<file path="src/rtl/mux_sel_pkg.sv">
`default_nettype none
// ============================================================================
//  Module      : mux_sel_pkg
//  Description : Shared encodings for the mux select arbiter: mux select
//                codes, arbiter state encoding and channel identifiers.
//  Revision    : 1.0 - initial release
// ============================================================================
package mux_sel_pkg;

    // Mux select codes driven on ES; 2'b11 is never produced.
    localparam logic [1:0] ES_A    = 2'b00;
    localparam logic [1:0] ES_B    = 2'b01;
    localparam logic [1:0] ES_ZERO = 2'b10;

    // Arbiter state encoding.
    typedef enum logic [1:0] {
        IDLE    = 2'b00,
        GRANT_A = 2'b01,
        GRANT_B = 2'b10
    } state_t;

    // Channel identifiers used to remember the most recent grant.
    typedef enum logic {
        CH_A = 1'b0,
        CH_B = 1'b1
    } ch_t;

    // Select code presented to the mux while in a given state.
    function automatic logic [1:0] state_to_es(input state_t st);
        logic [1:0] es;
        es = ES_ZERO;
        case (st)
            GRANT_A: es = ES_A;
            GRANT_B: es = ES_B;
            default: es = ES_ZERO;
        endcase
        return es;
    endfunction

endpackage : mux_sel_pkg
`default_nettype wire

</file>
<file path="src/rtl/mux_sel_arbiter_hold_reg.sv">
`default_nettype none
// ============================================================================
//  Module      : hold_reg
//  Description : One-entry operand holding register with a valid/ready
//                input side. The data stays stable while full and keeps its
//                last value after being consumed; only the full flag clears.
//  Revision    : 1.0 - initial release
// ============================================================================
module hold_reg #(
    parameter int WIDTH = 4
) (
    input  logic             clk,
    input  logic             rst,
    input  logic             in_valid,
    input  logic [WIDTH-1:0] in_data,
    output logic             in_ready,
    input  logic             clr,
    output logic [WIDTH-1:0] data,
    output logic             full
);

    logic             r_full;
    logic [WIDTH-1:0] r_data;

    // Ready comes from the registered flag, so an entry drained on an edge
    // cannot be refilled on that same edge.
    assign in_ready = !r_full && !rst;
    assign data     = r_data;
    assign full     = r_full;

    // Capture an offered operand when empty; release the entry on clr.
    always_ff @(posedge clk) begin
        if (rst) begin
            r_full <= 1'b0;
            r_data <= '0;
        end else begin
            if (clr) begin
                r_full <= 1'b0;
            end
            if (in_valid && in_ready) begin
                r_full <= 1'b1;
                r_data <= in_data;
            end
        end
    end

endmodule : hold_reg
`default_nettype wire

</file>
<file path="src/rtl/mux_sel_arbiter.sv">
`default_nettype none
// ============================================================================
//  Module      : mux_sel_arbiter
//  Description : Feeds a 2-source output mux from two valid/ready channels.
//                Each channel has a one-entry holding register; a round-robin
//                FSM selects which held operand the mux presents on Y and
//                handshakes it to the downstream consumer.
//  Revision    : 1.0 - initial release
// ============================================================================
module mux_sel_arbiter
    import mux_sel_pkg::*;
#(
    parameter int WIDTH = 4
) (
    input  logic             clk,
    input  logic             rst,
    input  logic             a_valid,
    input  logic [WIDTH-1:0] a_data,
    output logic             a_ready,
    input  logic             b_valid,
    input  logic [WIDTH-1:0] b_data,
    output logic             b_ready,
    output logic [WIDTH-1:0] A,
    output logic [WIDTH-1:0] B,
    output logic [1:0]       ES,
    output logic             y_valid,
    input  logic             y_ready
);

    state_t     r_state;
    state_t     w_state_next;
    ch_t        r_last_grant;
    ch_t        w_last_grant_next;
    logic [1:0] r_es;
    logic       r_y_valid;
    logic       w_a_full;
    logic       w_b_full;
    logic       w_decide;
    logic       w_clr_a;
    logic       w_clr_b;
    logic       w_elig_a;
    logic       w_elig_b;

    hold_reg #(.WIDTH(WIDTH)) u_hold_a (
        .clk      (clk),
        .rst      (rst),
        .in_valid (a_valid),
        .in_data  (a_data),
        .in_ready (a_ready),
        .clr      (w_clr_a),
        .data     (A),
        .full     (w_a_full)
    );

    hold_reg #(.WIDTH(WIDTH)) u_hold_b (
        .clk      (clk),
        .rst      (rst),
        .in_valid (b_valid),
        .in_data  (b_data),
        .in_ready (b_ready),
        .clr      (w_clr_b),
        .data     (B),
        .full     (w_b_full)
    );

    assign ES      = r_es;
    assign y_valid = r_y_valid;

    // Next-state: decide on idle or on a completed Y handshake, drain the
    // consumed entry, and pick among the remaining full entries round-robin.
    always_comb begin
        w_state_next      = r_state;
        w_last_grant_next = r_last_grant;
        w_decide          = (r_state == IDLE) || (r_y_valid && y_ready);
        w_clr_a           = w_decide && (r_state == GRANT_A);
        w_clr_b           = w_decide && (r_state == GRANT_B);
        // Flags as registered before this edge; newly captured operands are
        // only seen on the following edge.
        w_elig_a          = w_a_full && (r_state != GRANT_A);
        w_elig_b          = w_b_full && (r_state != GRANT_B);
        if (w_decide) begin
            if (w_elig_a && w_elig_b) begin
                w_state_next = (r_last_grant == CH_A) ? GRANT_B : GRANT_A;
            end else if (w_elig_a) begin
                w_state_next = GRANT_A;
            end else if (w_elig_b) begin
                w_state_next = GRANT_B;
            end else begin
                w_state_next = IDLE;
            end
            if (w_state_next == GRANT_A) begin
                w_last_grant_next = CH_A;
            end else if (w_state_next == GRANT_B) begin
                w_last_grant_next = CH_B;
            end
        end
    end

    // State, grant history and the registered mux select / Y valid outputs.
    always_ff @(posedge clk) begin
        if (rst) begin
            r_state      <= IDLE;
            r_last_grant <= CH_B;
            r_es         <= ES_ZERO;
            r_y_valid    <= 1'b0;
        end else begin
            r_state      <= w_state_next;
            r_last_grant <= w_last_grant_next;
            r_es         <= state_to_es(w_state_next);
            r_y_valid    <= (w_state_next != IDLE);
        end
    end

endmodule : mux_sel_arbiter
`default_nettype wire

</file>
<file path="config.mk">
export PLATFORM = ihp-sg13g2
export DESIGN_NAME = mux_sel_arbiter
export DESIGN_NICKNAME = d
export VERILOG_FILES = /design/src/rtl/mux_sel_pkg.sv /design/src/rtl/mux_sel_arbiter_hold_reg.sv /design/src/rtl/mux_sel_arbiter.sv
export SDC_FILE = /design/constraint.sdc
export NUM_CORES = 1
export LEC_CHECK = 0
export BUFFER_PORTS_ARGS = -buffer_cell sg13g2_buf_2
export CORE_AREA = 25 25 88 91
export DETAILED_ROUTE_END_ITERATION = 8
export DIE_AREA = 0 0 113 116
export PLACE_DENSITY = 0.58
export SLEW_MARGIN = 15
export SYNTH_ARGS = -nofsm -noshare
export SYNTH_HDL_FRONTEND = slang
export SYNTH_SLANG_ARGS = --single-unit
</file>
<file path="constraint.sdc">
create_clock -name clk -period 1.05 [get_ports clk]
set_clock_uncertainty 0.15 [all_clocks]
set_input_delay 0.105 -clock clk [delete_from_list [all_inputs] [get_ports clk]]
set_output_delay 0.105 -clock clk [all_outputs]
set_load 0.005 [all_outputs]
</file>
<file path="ihp-sg13g2_excerpts/config.mk">
# From ihp-sg13g2/config.mk (excerpt)
# The design's config.mk overrides what is set with ?=.
export DONT_USE_CELLS += \
sg13g2_lgcp_1 \
sg13g2_sighold \
sg13g2_slgcp_1 \
sg13g2_dfrbp_2
export CORE_MARGIN ?= 17.5
export PLACE_DENSITY ?= 0.65
export MIN_ROUTING_LAYER    ?= Metal2
export MAX_ROUTING_LAYER    ?= Metal5
</file>
<file path="ihp-sg13g2_excerpts/tech.lef">
# From ihp-sg13g2/lef/sg13g2_tech.lef (excerpt)
LAYER Metal1
  TYPE ROUTING ;
  DIRECTION HORIZONTAL ;
  PITCH 0.42 ;
  WIDTH 0.16 ;
END Metal1
LAYER Metal2
  TYPE ROUTING ;
  DIRECTION VERTICAL ;
  PITCH 0.48 ;
  WIDTH 0.20 ;
END Metal2
LAYER Metal3
  TYPE ROUTING ;
  DIRECTION HORIZONTAL ;
  PITCH 0.42 ;
  WIDTH 0.20 ;
END Metal3
LAYER Metal4
  TYPE ROUTING ;
  DIRECTION VERTICAL ;
  PITCH 0.48 ;
  WIDTH 0.20 ;
END Metal4
LAYER Metal5
  TYPE ROUTING ;
  DIRECTION HORIZONTAL ;
  PITCH 0.42 ;
  WIDTH 0.20 ;
END Metal5
# From ihp-sg13g2/lef/sg13g2_stdcell.lef (excerpt)
SITE CoreSite
  CLASS CORE ;
  SIZE 0.48 BY 3.78 ;
END CoreSite
</file>
<file path="ihp-sg13g2_excerpts/setRC.tcl">
# From ihp-sg13g2/setRC.tcl (excerpt)
# kohm/um and pF/um, for estimates until the routed wires are extracted.
set_layer_rc -layer Metal2 -resistance 2.53519E-03 -capacitance 1.69121E-04
set_layer_rc -layer Metal3 -resistance 1.54329E-03 -capacitance 1.82832E-04
set_layer_rc -layer Metal4 -resistance 6.31424E-04 -capacitance 1.66454E-04
set_layer_rc -layer Metal5 -resistance 6.84051E-04 -capacitance 8.57431E-05
set_wire_rc -signal -resistance 2.07259E-03 -capacitance 1.73072E-04
set_wire_rc -clock -resistance 2.48603E-03 -capacitance 1.44812E-04
</file>
<file path="ihp-sg13g2_excerpts/cells.lib">
/* An excerpt, not the whole library; the values are those that the flow read. Cells: for some kinds
   of gate, the type with the most total area after synthesis of run 1. It also covers part of the
   worst setup path after layout of run 1. Delay tables are given for some arcs of that path, cut to
   the rows and columns near its slews and loads. Of an arc's conditions, only those that set its
   delay on the path are kept. Other cells, attributes and tables are omitted. */
/* ihp-sg13g2/lib/sg13g2_stdcell_typ_1p20V_25C.lib */
library (sg13g2_stdcell_typ_1p20V_25C) {
  delay_model : table_lookup;
  capacitive_load_unit (1,pf);
  leakage_power_unit : "1pW";
  time_unit : "1ns";
  voltage_unit : "1V";
  input_threshold_pct_fall : 50;
  input_threshold_pct_rise : 50;
  nom_temperature : 25;
  nom_voltage : 1.2;
  output_threshold_pct_fall : 50;
  output_threshold_pct_rise : 50;
  slew_lower_threshold_pct_fall : 20;
  slew_lower_threshold_pct_rise : 20;
  slew_upper_threshold_pct_fall : 80;
  slew_upper_threshold_pct_rise : 80;
  operating_conditions (sg13g2_stdcell_typ_1p20V_25C) {
    process : 1;
    temperature : 25;
    voltage : 1.2;
  }
  lu_table_template (TIMING_DELAY_7x7ds1) {
    variable_1 : input_net_transition;
    variable_2 : total_output_net_capacitance;
  }
  cell (sg13g2_a21o_1) {
    area : 12.7008;
    pin (X) {
      direction : "output";
      function : "((A1*A2)+B1)";
      timing () {
        related_pin : "A1";
        timing_sense : positive_unate;
        timing_type : combinational;
        when : "!B1";
        cell_fall (TIMING_DELAY_7x7ds1) {
          index_1 ("0.0186, 0.0966");
          index_2 ("0.001, 0.0234, 0.039");
          values ( \
            "0.0920313, 0.15567, 0.191379", \
            "0.121914, 0.18623, 0.222115" \
          );
        }
      }
    }
    pin (A1) {
      direction : "input";
      capacitance : 0.00271758;
    }
    pin (A2) {
      direction : "input";
      capacitance : 0.00280734;
    }
    pin (B1) {
      direction : "input";
      capacitance : 0.00263163;
    }
  }
  cell (sg13g2_a21oi_1) {
    area : 9.072;
    cell_leakage_power : 114.477;
    pin (Y) {
      direction : "output";
      function : "!((A1*A2)+B1)";
    }
    pin (A1) {
      direction : "input";
      capacitance : 0.00301392;
    }
    pin (A2) {
      direction : "input";
      capacitance : 0.00304949;
    }
    pin (B1) {
      direction : "input";
      capacitance : 0.00287829;
    }
  }
  cell (sg13g2_a22oi_1) {
    area : 10.8486;
    pin (Y) {
      direction : "output";
      function : "!((A1*A2)+(B1*B2))";
      timing () {
        related_pin : "B2";
        timing_sense : negative_unate;
        timing_type : combinational;
        when : "(A1 * !A2)";
        cell_rise (TIMING_DELAY_7x7ds1) {
          index_1 ("0.0186, 0.0966");
          index_2 ("0.001, 0.0234, 0.039");
          values ( \
            "0.0488768, 0.181292, 0.271338", \
            "0.0767183, 0.216653, 0.307048" \
          );
        }
      }
    }
    pin (A1) {
      direction : "input";
      capacitance : 0.00310361;
    }
    pin (A2) {
      direction : "input";
      capacitance : 0.00309569;
    }
    pin (B1) {
      direction : "input";
      capacitance : 0.00303787;
    }
    pin (B2) {
      direction : "input";
      capacitance : 0.00301539;
    }
  }
  cell (sg13g2_dfrbpq_1) {
    area : 48.9888;
    cell_leakage_power : 510.516;
    pin (Q) {
      direction : "output";
      function : "IQ";
    }
    pin (CLK) {
      direction : "input";
      capacitance : 0.00276968;
    }
    pin (D) {
      direction : "input";
      capacitance : 0.00141962;
    }
    pin (RESET_B) {
      direction : "input";
      capacitance : 0.00508666;
    }
    ff (IQ,IQN) {
      clear : "RESET_B'";
      clocked_on : "CLK";
      next_state : "D";
    }
  }
  cell (sg13g2_dfrbpq_2) {
    area : 50.8032;
    pin (Q) {
      direction : "output";
      function : "IQ";
      timing () {
        related_pin : "CLK";
        timing_sense : non_unate;
        timing_type : rising_edge;
        cell_fall (TIMING_DELAY_7x7ds1) {
          index_1 ("0.0186, 0.0966");
          index_2 ("0.001, 0.0468, 0.078");
          values ( \
            "0.166796, 0.229169, 0.264228", \
            "0.204373, 0.266674, 0.301771" \
          );
        }
      }
    }
    pin (CLK) {
      direction : "input";
      capacitance : 0.00277906;
    }
    pin (D) {
      direction : "input";
      capacitance : 0.00142328;
    }
    pin (RESET_B) {
      direction : "input";
      capacitance : 0.00513072;
    }
    ff (IQ,IQN) {
      clear : "RESET_B'";
      clocked_on : "CLK";
      next_state : "D";
    }
  }
  cell (sg13g2_nand2_1) {
    area : 7.2576;
    cell_leakage_power : 81.2456;
    pin (Y) {
      direction : "output";
      function : "!(A*B)";
    }
    pin (A) {
      direction : "input";
      capacitance : 0.00288593;
    }
    pin (B) {
      direction : "input";
      capacitance : 0.00297812;
    }
  }
  cell (sg13g2_nor2_1) {
    area : 7.2576;
    cell_leakage_power : 82.9235;
    pin (Y) {
      direction : "output";
      function : "!(A+B)";
    }
    pin (A) {
      direction : "input";
      capacitance : 0.00304068;
    }
    pin (B) {
      direction : "input";
      capacitance : 0.00291906;
    }
  }
  cell (sg13g2_nor2b_1) {
    area : 9.072;
    pin (Y) {
      direction : "output";
      function : "!(A+!B_N)";
      timing () {
        related_pin : "B_N";
        timing_sense : positive_unate;
        timing_type : combinational;
        cell_rise (TIMING_DELAY_7x7ds1) {
          index_1 ("0.0186, 0.0966, 0.174");
          index_2 ("0.001, 0.0234, 0.039");
          values ( \
            "0.0718906, 0.203199, 0.292994", \
            "0.105429, 0.236985, 0.327056", \
            "0.126989, 0.258726, 0.348764" \
          );
        }
      }
    }
    pin (A) {
      direction : "input";
      capacitance : 0.00292348;
    }
    pin (B_N) {
      direction : "input";
      capacitance : 0.00226593;
    }
  }
  cell (sg13g2_or2_1) {
    area : 9.072;
    pin (X) {
      direction : "output";
      function : "(A+B)";
      timing () {
        related_pin : "B";
        timing_sense : positive_unate;
        timing_type : combinational;
        cell_fall (TIMING_DELAY_7x7ds1) {
          index_1 ("0.0186, 0.0966, 0.174");
          index_2 ("0.001, 0.0234");
          values ( \
            "0.0860163, 0.150795", \
            "0.117977, 0.183621", \
            "0.140645, 0.207804" \
          );
        }
      }
    }
    pin (A) {
      direction : "input";
      capacitance : 0.00246875;
    }
    pin (B) {
      direction : "input";
      capacitance : 0.00229712;
    }
  }
}
</file>
Word-level counts from Yosys, hierarchy flattened
Index checks and enable logic that the tools add are counted.
- register bits after elaboration: 16
- input bits: 13
- output and inout port bits: 13
- logic and storage cells: 49
- eq/ne operators: 8
- mux-type cells: 13
- reduce and logical (&&, ||, !) cells: 20
- operators by type and width (kind ; number):
    $mux 2 ; 6
    $logic_and 1x1->1 ; 10
    $reduce_bool 2->1 ; 4
    $eq 2x1->1 const B ; 3
    $eq 2x2->1 const B ; 3
    $mux 1 ; 6
    $pmux 2 s2 ; 1
    $logic_not 1->1 ; 3
    $logic_not 2->1 ; 1
    $ne 2x1->1 const B ; 1
    $ne 2x2->1 const B ; 1
    $reduce_and 2->1 ; 1
    $logic_or 1x1->1 ; 1

Longest topological paths before layout
Gate-level depths: netlist of run 1.
- word-level depth: 9
- depth in mapped cells: 4
- gate-level depth less buffers: 4

By module
From an unflattened synthesis of run 1, not the netlist that was laid out.
- cells, all modules: 99
- area, all modules: 1685.5 sq um
- modules (own cells, without submodules) (module ; instances ; cells each ; area each (sq um) ; seq. area each (sq um)):
    hold_reg ; 2 ; 24 ; 453.6 ; 244.9
    mux_sel_arbiter ; 1 ; 51 ; 778.3 ; 293.9

Worst setup path before layout of run 1
No wires, ideal clock.
- path kind: register to register
- start: register r_state[0]
- end: register r_state[0]
- setup time: 0.124 ns
- data arrival time: 0.639 ns
- path slack: 0.136 ns
- stages on the path, launching flop included: 5
- period minus slack after synthesis: 0.914 ns
- cell sequence: dfrbpq_1 > or2_1 > a21o_1 > a22oi_1 > nor2b_1
- cells in the longest elaborated chain, start to end: 6
- elaborated cells on any way between the ends: 11
- those cells by class: 2 x eq/ne; 4 x mux; 5 x reduce/logical
- ends and longest elaborated chain (what ; RTL line ; text):
    from (decl) ; mux_sel_arbiter.sv:30 ; state_t r_state;
    from (signal assigned) ; mux_sel_arbiter.sv:107 ; r_state <= w_state_next;
    $ne 2x1->1 or $ne 2x2->1 (tied branches) ; mux_sel_arbiter.sv:79, mux_sel_arbiter.sv:80 ;
    $logic_and 1x1->1, on equally long branches ; mux_sel_arbiter.sv:79, mux_sel_arbiter.sv:80 ;
    $mux 2 or $logic_and 1x1->1 (tied branches) ; mux_sel_arbiter.sv:84, mux_sel_arbiter.sv:82 ;
    $mux 2 ; mux_sel_arbiter.sv:82 ; if (w_elig_a && w_elig_b) begin
    $mux 2 ; mux_sel_arbiter.sv:81 ; if (w_decide) begin
    $mux 2 (*) ; mux_sel_arbiter.sv:81 ;
Mark *: on every way between the ends. The rest lies on a longest branch, timed or not. The select of a mux whose other input is x is not followed.
A chain may end at the register's enable or synchronous reset.

Worst setup path in the final report of run 1
Ends and elaborated chain as after synthesis.

Cells and area after synthesis of run 1, for the excerpt's cell types
- instances and area (cell type ; number ; area (sq um)):
    dfrbpq_1 ; 16 ; 783.8
    nand2_1 ; 19 ; 137.9
    a21oi_1 ; 11 ; 99.8
    nor2_1 ; 6 ; 43.5
    a22oi_1 ; 3 ; 32.5
    nor2b_1 ; 3 ; 27.2
    a21o_1 ; 2 ; 25.4
    or2_1 ; 2 ; 18.1
    other types (11) ; 22 ; 201.4
    all cells ; 84 ; 1369.8

Slew, load and delay along the final worst setup path of run 1
Extracted parasitics: loads include the wires, and delays are computed at the effective capacitance, not at the whole load.
- path kind: register to register
- clock arrival at the launching flip-flop: 0.1876 ns
- arc by arc (cell type ; arc ; edges ; wire delay to the input (ns) ; input transition (ns) ; fanout ; output load (pF) ; arc delay (ns) ; output arrival (ns)):
    dfrbpq_2 ; CLK->Q ; rise->fall ; 0.0000 ; 0.0546 ; 7 ; 0.0298 ; 0.2230 ; 0.4106
    or2_1 ; B->X ; fall->fall ; 0.0002 ; 0.0581 ; 3 ; 0.0139 ; 0.1398 ; 0.5506
    a21o_1 ; A1->X ; fall->fall ; 0.0000 ; 0.0593 ; 2 ; 0.0079 ; 0.1273 ; 0.6779
    a22oi_1 ; B2->Y ; fall->rise ; 0.0000 ; 0.0407 ; 2 ; 0.0073 ; 0.0947 ; 0.7726
    nor2b_1 ; B_N->Y ; rise->rise ; 0.0001 ; 0.1029 ; 1 ; 0.0022 ; 0.1143 ; 0.8870
- data arrival time: 0.8870 ns
- data required time: 0.9694 ns
- path slack: 0.0825 ns

==> metrics.md, run 1 <==
| Metric | Value |
|---|---|
| CP arrival | `0.89 ns` |
| Crit-path max FO | `7` |
| I/O pin total | `26` |
| Final instance area | `1936 sq um` |
| RD Place Congestion | `0.4917` |
| Worst r2r dst | `r_state[0]` |
| Pre-Repair DR Iteration Count | `4` |
| Worst setup SP type | `flop` |
| Layout Nets | `155` |
| Tapcells | `0` |
| Max_slew headroom | `91.09%` |
| Die Area | `13110 sq um` |
| CORE AREA | `4010 sq um` |
| Synth Cell Area | `1370 sq um` |
| TritonCTS Sinks | `16` |
| # diodes | `0` |
| Hold path cells | `3` |
| Mapped Cells | `84` |
| Slew Limit Fails | `0` |
| # port buffers | `25` |
| Die X | `113 um` |
| CP required | `0.97 ns` |
| Clock transition at path regs | `0.05 ns` |
| Worst-skew pair later-pin latency | `0.19 ns` |
| Post-Layout Cell Count | `140` |
| Post-layout min period | `0.9675 ns` |
| Endpoints failing setup | `0` |
| P per Cell Area | `675.5 nW/um^2` |
| Placed insts | `124` |
| Total Wirelength | `3103 um` |
| YS warnings | `1` |
| Dpl hpwl | `2270 um` |
| First DRT Iteration DRCs | `47` |
| Crit end category | `flop` |
| Clk root buf | `buf_2` |
| Worst hold path startpoint | `rst` |
| H-tree depth | `2` |
| Max-fanout violation count | `0` |
| Max-cap viol count | `0` |
| Postcts setup bufs | `0` |
| Clock buffer depth | `2` |
| WL/cell | `22.16 um` |
| Finished Core Util | `48.28%` |
| Hold/Removal Path Class | `input port to flop` |
| Row cnt | `17` |
| Worst slew pin tran | `0.2235 ns` |
| Average size of a mapped cell | `16.31 sq um` |
| GRT Residual Overflow | `0` |
| Vias/cell | `5.029` |
| GRT Total Usage | `3.569%` |
| Seq cells post-synth | `16` |
| Final hold violation count | `0` |
| Initial antenna violation count | `0` |
| Layout area overhead | `41.32%` |
| Worst r2r path cells | `4` |
| CTS Buf Count | `5` |
| Max frequency | `1034 MHz` |
| Starting density of the core | `34.16%` |
| Detail Route Antenna Nets | `0` |
| Unique masters post-synth | `19` |
| Die Height | `116 um` |
| Via count | `704` |
| FF-to-FF Start | `r_state[0]` |
| Layout cell share with drive strength beyond 1 | `25.71%` |
| Vias in the first global route | `742` |
| Residual DRC count | `0` |
| FF-to-FF setup slack | `0.08 ns` |
| TritonCTS clock tree | `built` |
| Seq/Total Area, Yosys | `57.22%` |
| Leakage power | `135.4 nW` |
| Hold-critical path endpoint | `u_hold_b.data[0]` |
| Global-route wire length before repair | `4824 um` |
| Max rail drop VDD | `5719 uV` |
| Placed instance area | `1706 sq um` |
| Status | `completed` |
| Fin crit share | `92.15%` |
| Pin count of the biggest net entering global routing | `8` |
| Worst Path Class, Setup | `flop to flop` |
[metal layers]
metal / vias to the layer above / wire (um) / track usage (%)
Metal5: - / 0 / 0
Metal4: 0 / 7 / 0
Metal3: 4 / 1218 / 4.927
Metal2: 308 / 1877 / 9.845
Metal1: 392 / - / -
[cell families (layout without fill, tap and decap cells)]
logic type | Yosys count | count (layout) | share of synthesized area, %
AND/OR/NAND/NOR | 44 | 44 | 27.02
flip-flops | 16 | 16 | 57.22
AO/OA/AOI/OAI | 17 | 17 | 12.58
other | 1 | 16 | 0.5298
buffers and inverters | 6 | 47 | 2.649
[registers in the layout, summed over array words and instances (netlist names)]
signal and flops:
u_hold_a.data 4, u_hold_b.data 4, ES 2, r_state 2, r_last_grant 1, u_hold_a.full 1, u_hold_b.full 1, y_valid 1
[metrics by stage]
| step | power [mW] | setup TNS (ns) | hold WS [ns] | setup slack, ns |
|---|---|---|---|---|
| 2_1_floorplan | 0.9910 | 0 | 0.06076 | 0.1362 |
| 3_3_place_gp | 1.055 | 0 | 0.1268 | 0.1032 |
| 5_1_grt | 1.375 | -0.005623 | 0.06492 | -0.005623 |
| 3_5_place_dp | 1.058 | 0 | 0.1305 | 0.08033 |
| 6_report | 1.308 | 0 | 0.06984 | 0.08246 |
| 4_1_cts | 1.310 | 0 | 0.05284 | 0.05766 |
[power by group]
group	internal [mW]	switching [mW]
registers	0.877	0.0247
clock network	0.0942	0.137
logic	0.0930	0.0819
total	1.06	0.244
[timing repair]
item | CTS | global route
gates resized for setup | 0 | 3
endpoints found under the setup margin | 0 | 2
hold buffers | 11 | 0
endpoints found under the hold margin | 14 | 0
[how the worst max path moves through the flow]
stage / cells past startpoint / slack [ns] / endpoint / startpoint
3_3_place_gp: 4 / 0.10 / r_state[0] / r_state[0]
6_report: 4 / 0.08 / r_state[0] / r_state[0]
3_5_place_dp: 4 / 0.08 / r_state[0] / r_state[0]
2_1_floorplan: 4 / 0.14 / r_state[0] / r_state[0]
4_1_cts: 4 / 0.06 / r_state[0] / r_state[0]
5_1_grt: 4 / -0.006 / r_state[0] / u_hold_a.full
[cells in the mapped netlist]
library cell | number | share of area, %
nand2b_2 | 1 | 1.1
or4_1 | 1 | 1.1
nor4_1 | 2 | 1.6
nor2_1 | 6 | 3.2
nor3_1 | 3 | 2.0
nor2b_1 | 3 | 2.0
tiehi | 1 | 0.53
nand2b_1 | 2 | 1.3
nand2_1 | 19 | 10
inv_1 | 4 | 1.6
a21oi_2 | 1 | 1.1
buf_1 | 2 | 1.1
or2_1 | 2 | 1.3
a22oi_1 | 3 | 2.4
a21oi_1 | 11 | 7.3
nand3_1 | 4 | 2.6
dfrbpq_1 | 16 | 57
nand2_2 | 1 | 0.79
a21o_1 | 2 | 1.9
[placed cells by master (no fill, tap or decap)]
cell type and count:
buf_2 30, nand2_1 19, tiehi 16, dfrbpq_1 13, a21oi_1 11, dlygate4sd3_1 11
nor2_1 6, nand3_1 4, inv_1 4, a22oi_1 3, nor3_1 3, nor2b_1 3
dfrbpq_2 3, or2_1 2, a21o_1 2, nand2b_1 2, nor4_1 2, buf_1 2
nand2b_2 1, a21oi_2 1, nand2_2 1, or4_1 1
[layout make-up]
class	count	area, sq um
multi-input combinational	61	542.5
inverter	4	21.77
fill	256	2074
clock buffer	5	45.36
timing repair buffer	38	420.9
tie	16	116.1
sequential	16	789.3
[worst max-delay path, cell delays in order, from the launching register on]
cell and delay, ns:
dfrbpq_2 0.22, or2_1 0.14, a21o_1 0.13, a22oi_1 0.09, nor2b_1 0.11
(Power assumes the default switching activity.)
==> inputs of run 2 (changes only) <==
--- a/config.mk
+++ b/config.mk
@@ -6,11 +6,12 @@
 export NUM_CORES = 1
 export LEC_CHECK = 0
 export BUFFER_PORTS_ARGS = -buffer_cell sg13g2_buf_2
-export CORE_AREA = 25 25 88 91
+export CORE_AREA = 18 18 81 84
 export DETAILED_ROUTE_END_ITERATION = 8
-export DIE_AREA = 0 0 113 116
-export PLACE_DENSITY = 0.58
+export DIE_AREA = 0 0 99 102
+export PLACE_DENSITY = 0.66
 export SLEW_MARGIN = 15
 export SYNTH_ARGS = -nofsm -noshare
 export SYNTH_HDL_FRONTEND = slang
+export SYNTH_HIERARCHICAL = 1
 export SYNTH_SLANG_ARGS = --single-unit
==> metrics.md, run 2 <==
| Metric | Value |
|---|---|
| Crit path to | `y_valid` |
| Worst-skew pair later-pin latency | `0.19 ns` |
| Most frequent cells after synthesis | `nor2b_1, dfrbpq_1, a21oi_1, mux2_1` |
| Tapcells | `0` |
| Pre-Repair DR Iteration Count | `4` |
| Mapped Cells | `99` |
| Final instance area | `2116 sq um` |
| Main area contributors after synthesis | `dfrbpq_1, nor2b_1, mux2_1, a21oi_1, and2_1` |
| GRT Total Usage | `4.547%` |
| Worst Path Class, Setup | `flop to flop` |
| CTS Buf Count | `5` |
| Worst r2r dst | `y_valid` |
| TritonCTS clock tree | `built` |
| Sw frac | `19.27%` |
| Clk root buf | `buf_2` |
| Crit end category | `flop` |
| Via count | `766` |
| Max_slew headroom | `92.20%` |
| # diodes | `0` |
| Synth Cell Area | `1686 sq um` |
| CP Launch Point | `r_state[1]` |
| CORE AREA | `4010 sq um` |
| Worst setup SP type | `flop` |
| Max frequency | `1021 MHz` |
| Initial antenna violation count | `0` |
| FF-to-FF Start | `r_state[1]` |
| Clock transition at path regs | `0.05 ns` |
| Global-route wire length before repair | `4802 um` |
| Worst slew pin tran | `0.1955 ns` |
| YS warnings | `5` |
| Fin crit share | `93.31%` |
| FF-to-FF setup slack | `0.07 ns` |
| Endpoints failing setup | `0` |
| Layout area overhead | `25.51%` |
| Vias in the first global route | `778` |
| Max rail drop VDD | `5575 uV` |
| Layout cell share with drive strength beyond 1 | `26.80%` |
| P per Cell Area | `646.4 nW/um^2` |
| Metal3 wire length | `1192 um` |
| Clock buffer depth | `2` |
| CP Cell Sequence | `nand3_1 -> a21oi_2 -> nor2b_2 -> nor4_2` |
| Post-synth top area share | `46.50%` |
| Sequential share of power | `66.8%` |
| RD Place Congestion | `0.5096` |
| Worst path top cell family by delay | `simple AND/OR/NAND/NOR gates` |
| Crit path largest cell delay | `0.24 ns` |
| Buffers plus inverters on the worst setup path | `0` |
| Die Area | `10100 sq um` |
| Metal4 wire len | `100 um` |
| Yosys top cell by area | `dfrbpq_1` |
| RSZ-0062 raised after global routing | `no` |
| # port buffers | `25` |
| Dpl hpwl | `2468 um` |
| Worst r2r path cells | `4` |
| Post-layout min period | `0.9798 ns` |
| WL/cell | `20.12 um` |
| Detail Route Antenna Nets | `0` |
| Leading cell types in the layout, fill and taps excluded | `buf_2, nor2b_1, tiehi` |
| Slew Limit Fails | `0` |
| DRT Metal2 WL | `1784 um` |
| Max-fanout violation count | `0` |
| Crit path depth | `4` |
| Die Height | `102 um` |
| Clock group share of total power | `17.0%` |
| Vias/cell | `5.007` |
| CP required | `0.98 ns` |
| Predominant post-synthesis flop cell | `dfrbpq_1` |
| Row cnt | `17` |
| Comb power frac | `16.2%` |
| Seq cells post-synth | `16` |
| Starting density of the core | `42.04%` |
| Postcts setup bufs | `0` |
| Crit-path max FO | `5` |
| Die X | `99 um` |
| Hold/Removal Path Class | `input port to flop` |
| Pin count of the biggest net entering global routing | `9` |
| Most common cell after layout, fill and taps aside | `buf_2` |
| Count leader, synth | `nor2b_1` |
| H-tree depth | `2` |
| Int Pwr | `1.104 mW` |
| TritonCTS Sinks | `16` |
| CP arrival | `0.91 ns` |
| Switching power | `263.5 uW` |
| Leakage power | `129.9 nW` |
| Residual DRC count | `0` |
| I/O pin total | `26` |
| Layout Nets | `168` |
| Seq/Total Area, Yosys | `46.50%` |
| Total Wirelength | `3078 um` |
| Fin Setup TNS | `0 ns` |
| Final hold violation count | `0` |
| Max-cap viol count | `0` |
| CP max-delay cell | `dfrbpq_1` |
| Status | `completed` |
| Placed instance area | `2001 sq um` |
| First DRT Iteration DRCs | `72` |
| GRT Residual Overflow | `0` |
| Average size of a mapped cell | `17.03 sq um` |
| Unique masters post-synth | `26` |
## run 2: cell count changes in the layout (fill, tap and decap cells not counted), moves of 5 or more
cell / change
mux2_1: +8
dlygate4sd3_1: -7
buf_1: +7
nor2b_1: +17
and2_1: +5
nand2_1: -17
## run 2: cells by family after synthesis
| logic type | Yosys count | synth area share [%] |
|---|---|---|
| buf+inv | 6 | 5.921 |
| other cells | 3 | 1.292 |
| flops | 16 | 46.50 |
| simple gates | 51 | 28.74 |
| compound gates | 15 | 8.930 |
| mux | 8 | 8.612 |
## run 2: how the worst min path moves through the flow
stage               from          endpoint  slack [ns]  cells after the start
2_1_floorplan        rst             ES[0]       0.008                      1
3_3_place_gp         rst     u_hold_a/full        0.14                      2
3_5_place_dp     b_valid     u_hold_b/full        0.14                      3
4_1_cts        a_data[2]  u_hold_a/data[2]        0.01                      3
5_1_grt        a_data[0]  u_hold_a/data[0]       0.005                      3
6_report       b_data[0]  u_hold_b/data[0]        0.02                      3
## run 2: worst min-delay path: stages
cell     delay [ns]
buf_2          0.05
nor2b_1        0.07
mux2_1         0.10
## run 2: repair_timing
item                                   4_1_cts  5_1_grt
endpoints found under the hold margin        2        1
hold buffers                                 3        1
setup endpoints to repair                    0        3
resized for setup                            0        2
## run 2: metal layers
| layer | up-vias | GRT usage, % | part of all wire [%] |
|---|---|---|---|
| Metal4 | 0 | 0.4701 | 3.2 |
| Metal5 | - | 0 | 0 |
| Metal2 | 314 | 12.08 | 58 |
| Metal3 | 13 | 6.280 | 39 |
| Metal1 | 439 | - | - |
## run 2: final cells by class
| class | count | area (sq um) |
|---|---|---|
| Timing Repair Buffer | 40 | 375.6 |
| Inverter | 2 | 12.70 |
| Clock buffer | 5 | 45.36 |
| Tie cell | 16 | 116.1 |
| Fill cell | 228 | 1894 |
| Sequential cell | 16 | 785.6 |
| Multi-Input combinational cell | 74 | 780.2 |
## run 2: power by group through the flow
| stage | clock network (mW) | registers (mW) | logic, mW |
|---|---|---|---|
| after floorplan | 0 | 0.920 | 0.157 |
| after global placement | 0 | 0.923 | 0.208 |
| after detailed placement | 0 | 0.924 | 0.214 |
| after CTS | 0.240 | 0.912 | 0.221 |
| after global routing | 0.268 | 0.917 | 0.246 |
| final | 0.233 | 0.913 | 0.222 |
## run 2: through the flow
step	hold WS (ns)	util, %	power (mW)	cells	worst slack [ns]
5_1_grt	0.005410	52.76	1.432	153	0.007242
6_report	0.02077	52.76	1.368	153	0.07024
3_5_place_dp	0.1423	49.91	1.138	144	0.08248
4_1_cts	0.01166	52.26	1.373	152	0.06960
2_1_floorplan	0.007717	-	1.076	112	0.1404
3_3_place_gp	0.1405	49.91	1.130	144	0.1155
